**src/rtl/scalar_memory.sv**
```systemverilog
// scalar_memory: register-based word memory with a combinational read port.
// Every word lives in a flop so the asynchronous reset can clear the whole
// array at once. Writes land on the rising clock edge. Reads are
// combinational and show the stored contents as they are before the edge.
// Addresses outside [0, DEPTH) read as zero and are never written.
// There is no handshake. A write finishes on the edge where WE is sampled,
// and RD is valid in the same cycle as A.
module scalar_memory #(
    parameter int WIDTH = 32,
    parameter int DEPTH = 64
) (
    input  logic             CLK,
    input  logic             RST_N,
    input  logic             WE,
    input  logic [31:0]      A,
    input  logic [WIDTH-1:0] WD,
    output logic [WIDTH-1:0] RD
);

    localparam int AW = $clog2(DEPTH);

    logic [WIDTH-1:0] mem [DEPTH];
    logic [AW-1:0]    idx;
    logic             in_range;

    // Only the low AW bits select a word. Any set upper bit marks the
    // address as out of range, so it never aliases onto a stored word.
    assign idx      = A[AW-1:0];
    assign in_range = (A[31:AW] == '0);

    // Storage update: asynchronous clear of every word, otherwise a write
    // to an in-range address on the rising edge.
    always_ff @(posedge CLK or negedge RST_N) begin
        if (!RST_N) begin
            for (int i = 0; i < DEPTH; i++) begin
                mem[i] <= '0;
            end
        end else if (WE && in_range) begin
            mem[idx] <= WD;
        end
    end

    // Combinational read. There is no bypass from WD, so a same-address
    // write shows up only after the edge.
    always_comb begin
        RD = '0;
        if (in_range) begin
            RD = mem[idx];
        end
    end

endmodule

```
**config.mk**
```make
export PLATFORM = asap7
export DESIGN_NAME = scalar_memory
export DESIGN_NICKNAME = d
export VERILOG_FILES = /design/src/rtl/scalar_memory.sv
export SDC_FILE = /design/constraint.sdc
export NUM_CORES = 2
export LEC_CHECK = 0
export ABC_CLOCK_PERIOD_IN_PS = 620
export BUFFER_PORTS_ARGS = -buffer_cell BUFx2_ASAP7_75t_R
export CAP_MARGIN = 20
export CORE_MARGIN = 0.5
export CORE_UTILIZATION = 50
export CORNER = WC
export CTS_BUF_LIST = BUFx2_ASAP7_75t_R BUFx4_ASAP7_75t_R BUFx8_ASAP7_75t_R
export CTS_CLUSTER_SIZE = 16
export DETAILED_ROUTE_END_ITERATION = 7
export GPL_TIMING_DRIVEN = 0
export PLACE_DENSITY = 0.7
export SYNTH_ARGS = -nofsm -noshare
export SYNTH_HDL_FRONTEND = slang
export SYNTH_SLANG_ARGS = --single-unit
```
**constraint.sdc**
```tcl
# times in ps, capacitances in fF
create_clock -name CLK -period 620 [get_ports CLK]
set_clock_uncertainty 15 [all_clocks]
set_input_delay 0 -clock CLK [delete_from_list [all_inputs] [get_ports CLK]]
set_output_delay 0 -clock CLK [all_outputs]
set_load 5 [all_outputs]
```
Word level (Yosys, flattened, before mapping)
Cells that the tools add are included.
{"block": "word_totals", "inputBits": 67, "ram_bits": 0, "rom_bits": 0, "n_memories": 0, "ff_bits": 2048, "out_inout_bits": 32, "latch_bits": 0, "wordCells": 77}
{"block": "op_classes", "n_shift": 0, "addsub": 0, "bitwise_logic": 1, "n_mux": 7, "n_lt_le_gt_ge": 2, "n_eq_ne": 0, "n_mul": 0, "n_div": 0, "reduce_logical": 3}
{"cell": "$bwmux 2048", "n": 1}
{"cell": "$bmux 32 s6", "n": 1}
{"cell": "$demux 32 s6", "n": 1}
{"cell": "$mux 32", "n": 4}
{"cell": "$logic_not 26->1", "n": 1}
{"cell": "$ge 7x7->1 const B", "n": 1}
{"cell": "$lt 7x1->1 const B", "n": 1}
{"cell": "$not 6->7", "n": 1}
{"cell": "$logic_and 1x1->1", "n": 2}

Longest topological paths before layout
{"block": "depth", "depth_word": 6, "mapped_depth": 10, "depth_no_buf": 6}

Worst setup path before layout
Ideal clock, no wire load.
{"block": "synth_timing", "path_kind": "input-to-reg", "startpoint": "input port A[30]", "endpoint": "register mem[1921] (netlist name)", "n_path_buf": 4, "setup_time_ps": 34.7, "required_time_ps": 570.3, "t_arrival_ps": 401.6, "setup_slack_ps": 168.7, "path_stages": 9, "cell_sequence": "OR4x1 -> OR5x1 -> NOR3x1 -> BUFx6f -> BUFx6f -> AND4x1 -> BUFx6f -> BUFx3 -> AO21x1"}
{"block": "synth_via", "elab_chain_len": 2}
{"element": "start: declaration", "line_no": "15", "text": "input logic [31:0] A,"}
{"element": "$logic_not 26->1", "line_no": "29", "text": "assign in_range = (A[31:AW] == '0);"}
{"element": "$logic_and 1x1->1", "line_no": "38", "text": "end else if (WE && in_range) begin"}
{"element": "end signal: indexed assignment", "line_no": "36", "text": "mem[i] <= '0;"}
{"element": "end signal: indexed assignment", "line_no": "39", "text": "mem[idx] <= WD;"}
{"element": "end: declaration", "line_no": "22", "text": "logic [WIDTH-1:0] mem [DEPTH];"}
Every way passes these cells.
A chain may end at the register's enable or synchronous reset.

Worst setup path in the final report
{"block": "layout_timing", "startpoint": "input port A[1]", "endpoint": "output port RD[8]"}
{"block": "layout_via", "elab_chain_len": 5}
{"element": "$not 6->7 (implied by the code)", "line_no": "48", "text": "RD = mem[idx];"}
{"element": "$bmux 32 s6", "line_no": "48"}
{"element": "$mux 32 (implied by the code) (2 in series)", "line_no": "48"}
{"element": "$mux 32", "line_no": "47", "text": "if (in_range) begin"}
{"element": "end: declaration", "line_no": "17", "text": "output logic [WIDTH-1:0] RD"}
Every way passes these cells. The select of a mux whose other input is x is not followed.

==> flow_metrics.env <==
export IMPL_design_area_sq_um=1699
export IMPL_hold_viol_final=0
export IMPL_worst_slew_pin_slew_ps=207.1
export IMPL_gp_congestion=0.6732
export IMPL_powerDensity_nw_per_um2=3492
export IMPL_synth_area_top_cells="DFFASRHQNx1, AO21x1, NOR2x1"
export IMPL_totalWireLength_microns=49170
export IMPL_fillers=14560
export IMPL_switchingPower_uw=1580
export IMPL_highest_layer="M7"
export IMPL_crit_chain="BUFx2, BUFx4f, INVx2, NAND2x2, BUFx4f, BUFx4f, OAI22x1, OA21x2, OR4x2, OA31x2, BUFx6f"
export IMPL_fp_row_count=201
export IMPL_num_vias=112200
export IMPL_crit_top_cell="BUFx4f"
export IMPL_internal_power_uw=4333
export IMPL_clock_path_buffers=4
export IMPL_synth_seq_area_share_pct=52.61
export IMPL_leakagePower_uw=19.02
export IMPL_area_growth_pct=15.12
export IMPL_status="complete, but fails checks"
export IMPL_cts_buffers=264
export IMPL_ys_ff_latch=2048
export IMPL_yosys_area_top_type="DFFASRHQNx1"
export IMPL_die_w_microns=55.33
export IMPL_dp_hpwl_microns=35850
export IMPL_cts_root_buf="BUFx8"
export IMPL_clkTransAtPathRegs_ps=23
export IMPL_io_buffers=62
export IMPL_layout_common_cells="AO21x1, NOR2x1, DFFASRHQNx1, TIEHIx1, BUFx2"
export IMPL_cp_start_kind="input pin"
export IMPL_combPwrFrac_pct=10.9
export IMPL_synthArstFlopShare_pct=100.0
export IMPL_hold_path_class="input pin to flip-flop"
export IMPL_drc=0
export IMPL_die_h_microns=55.33
export IMPL_cts_htree_levels=5
export IMPL_switching_share_pct=26.63
export IMPL_fin_ws_ps=-38.33
export IMPL_tns_ps=-721.0
export IMPL_grtUsageTotal_pct=18.60
export IMPL_drive_gt1_share_pct=19.78
export IMPL_peakVddDrop_v=0.002785
export IMPL_cp_end_kind="output pin"
export IMPL_pin_count=99
export IMPL_wl_m4_microns=10260
export IMPL_avgRoutedWirePerCell_microns=3.840
export IMPL_drt_iter0_drc=3635
export IMPL_final_common_cell="AO21x1"
export IMPL_via_per_inst=8.760
export IMPL_setup_viol=32
export IMPL_critical_path_max_stage_delay_ps=101
export IMPL_avgSynthCellArea_sq_um=0.1589
export IMPL_violations="negative setup slack"
export IMPL_start_util_pct=50.10
export IMPL_floorplan_die_area_sq_um=3061
export IMPL_syn_instance_count=9284
export IMPL_ant_nets=0
export IMPL_insertion_delay_ps=184
export IMPL_max_clock_freq_mhz=1519
export IMPL_rsz0062_at_grt="true"
export IMPL_largest_reg_flops=2048
export IMPL_cpLargestDelayFamily="buffers and inverters"
export IMPL_wl_m2_microns=13950
export IMPL_critPathKind="input pin to output pin"
export IMPL_period_minus_slack_ps=658.3
export IMPL_drv_slew=0
export IMPL_biggestRegsByFlops="mem x2048"
export IMPL_drt_pass1_iter_count=6
export IMPL_synth_flop_cell="DFFASRHQNx1"
export IMPL_cp_required_ps=605
export IMPL_fin_crit_sh_pct=106.2
export IMPL_cts_sinks=2048
export IMPL_maxCapViolCount=0
export IMPL_diodes=0
export IMPL_grt_pass1_vias=94830
export IMPL_synth_cell_type_count=37
export IMPL_wl_m3_microns=22590
export IMPL_num_nets_final=12090
export IMPL_path_max_fanout=10
export IMPL_grt_max_degree=74
export IMPL_p_clk_share_pct=44.5
export IMPL_crit_arrival_ps=643
export IMPL_overflow=0
export IMPL_maxSlewHeadroom_pct=35.29
export IMPL_netlist_area_sq_um=1476
export IMPL_core_area_sq_um=2945
export IMPL_regMostFlops="mem"
export IMPL_p_seq_share_pct=44.6
export IMPL_grt_pass1_wl_microns=67310
export IMPL_synth_top_area_share_pct=52.61
export IMPL_path_buf_inv=6
export IMPL_ys_warn_count=1
export IMPL_tritoncts="built"
export IMPL_dpl_cell_area_sq_um=1602
export IMPL_slowest_stage="OR4x2"
final timing paths:
kind                            from   endpoint  slack (ps)  depth (start not counted)
min in group asynchronous      RST_N  mem[1649]          17                          9
setup / recovery                A[1]      RD[8]         -38                         11
hold reg to reg            mem[1994]  mem[1994]          96                          2
hold / removal                WD[12]    mem[76]          10                          6
setup reg to reg            mem[779]   mem[779]         367                          4
max in group asynchronous      RST_N   mem[627]          64                         15
cell type report:
class	instances	area, sq um	share of cell area (%)
plain buffers	989	90.57	5.332
clock buffers	411	62.83	3.698
clock inverters	34	3.033	0.1785
inverters	247	10.85	0.6386
multi-input cells	5999	601.8	35.42
flip-flops and latches	2048	776.4	45.70
well taps	605	17.64	1.039
tie cells	2048	89.58	5.273
repair buffers	425	46.09	2.713
synthesized netlist by cell type, types with 15 or more instances:
library cell,number
BUFx6f,127
BUFx3,110
AND4x1,46
AO22x1,57
NOR2x1,2050
BUFx5,17
DFFASRHQNx1,2048
OAI22x1,633
AO221x1,114
INVx1,247
AND3x1,36
OA33x2,15
OR3x1,86
OA31x2,85
BUFx2,677
OR2x2,124
NAND2x1,130
OR4x1,156
OA211x2,162
AO21x1,2065
AO31x2,31
OA21x2,56
BUFx4f,49
OAI21x1,114
per-stage QoR:
stage	utilization [%]	total power [uW]	hold slack, ps	setup slack [ps]	instances
2_1_floorplan	-	3080	-43.25	168.7	11330
3_3_place_gp	53.89	3515	58.50	-6303	12000
3_5_place_dp	54.39	3307	-3.120	-205.4	12030
4_1_cts	57.56	5889	0.3392	-42.26	12770
5_1_grt	57.68	6037	7.053	-49.79	12810
6_report	57.68	5932	10.02	-38.33	12810
what timing repair did:
item | CTS | global route
cloned | 0 | 3
setup buffers | 96 | 29
endpoints found under the hold margin | 3006 | 0
endpoints found under the setup margin | 32 | 105
resized for setup | 263 | 19
pin swaps | 91 | 32
hold buffers | 202 | 0
power by group through the flow:
| stage | combinational (uW) | sequential (uW) | clock [uW] |
|---|---|---|---|
| floorplan | 374 | 2710 | 0 |
| global placement | 553 | 2960 | 0 |
| detailed placement | 602 | 2700 | 0 |
| CTS | 627 | 2650 | 2620 |
| global route | 666 | 2640 | 2730 |
| finish | 648 | 2650 | 2640 |
layer usage:
metal | up-vias | track usage, %
M1 | 35380 | -
M2 | 63260 | 41.38
M3 | 12210 | 35.35
M4 | 1223 | 10.44
M5 | 105 | 5.033
M6 | 6 | 0.4536
M7 | - | 0.2631
cell families after synthesis:
group                  synth area share [%]
AOI/OAI and AO/OA                     24.82
and+or+nand+nor                       15.89
DFF                                   52.61
buffers and inverters                 6.665
other                              0.002964
worst reg2reg max path: stages, from the launching register on:
cell	delay (ps)
DFFASRHQNx1	100
BUFx2	41
BUFx2	29
NOR2x1	17
AO21x1	25
(Power assumes the default switching activity.)
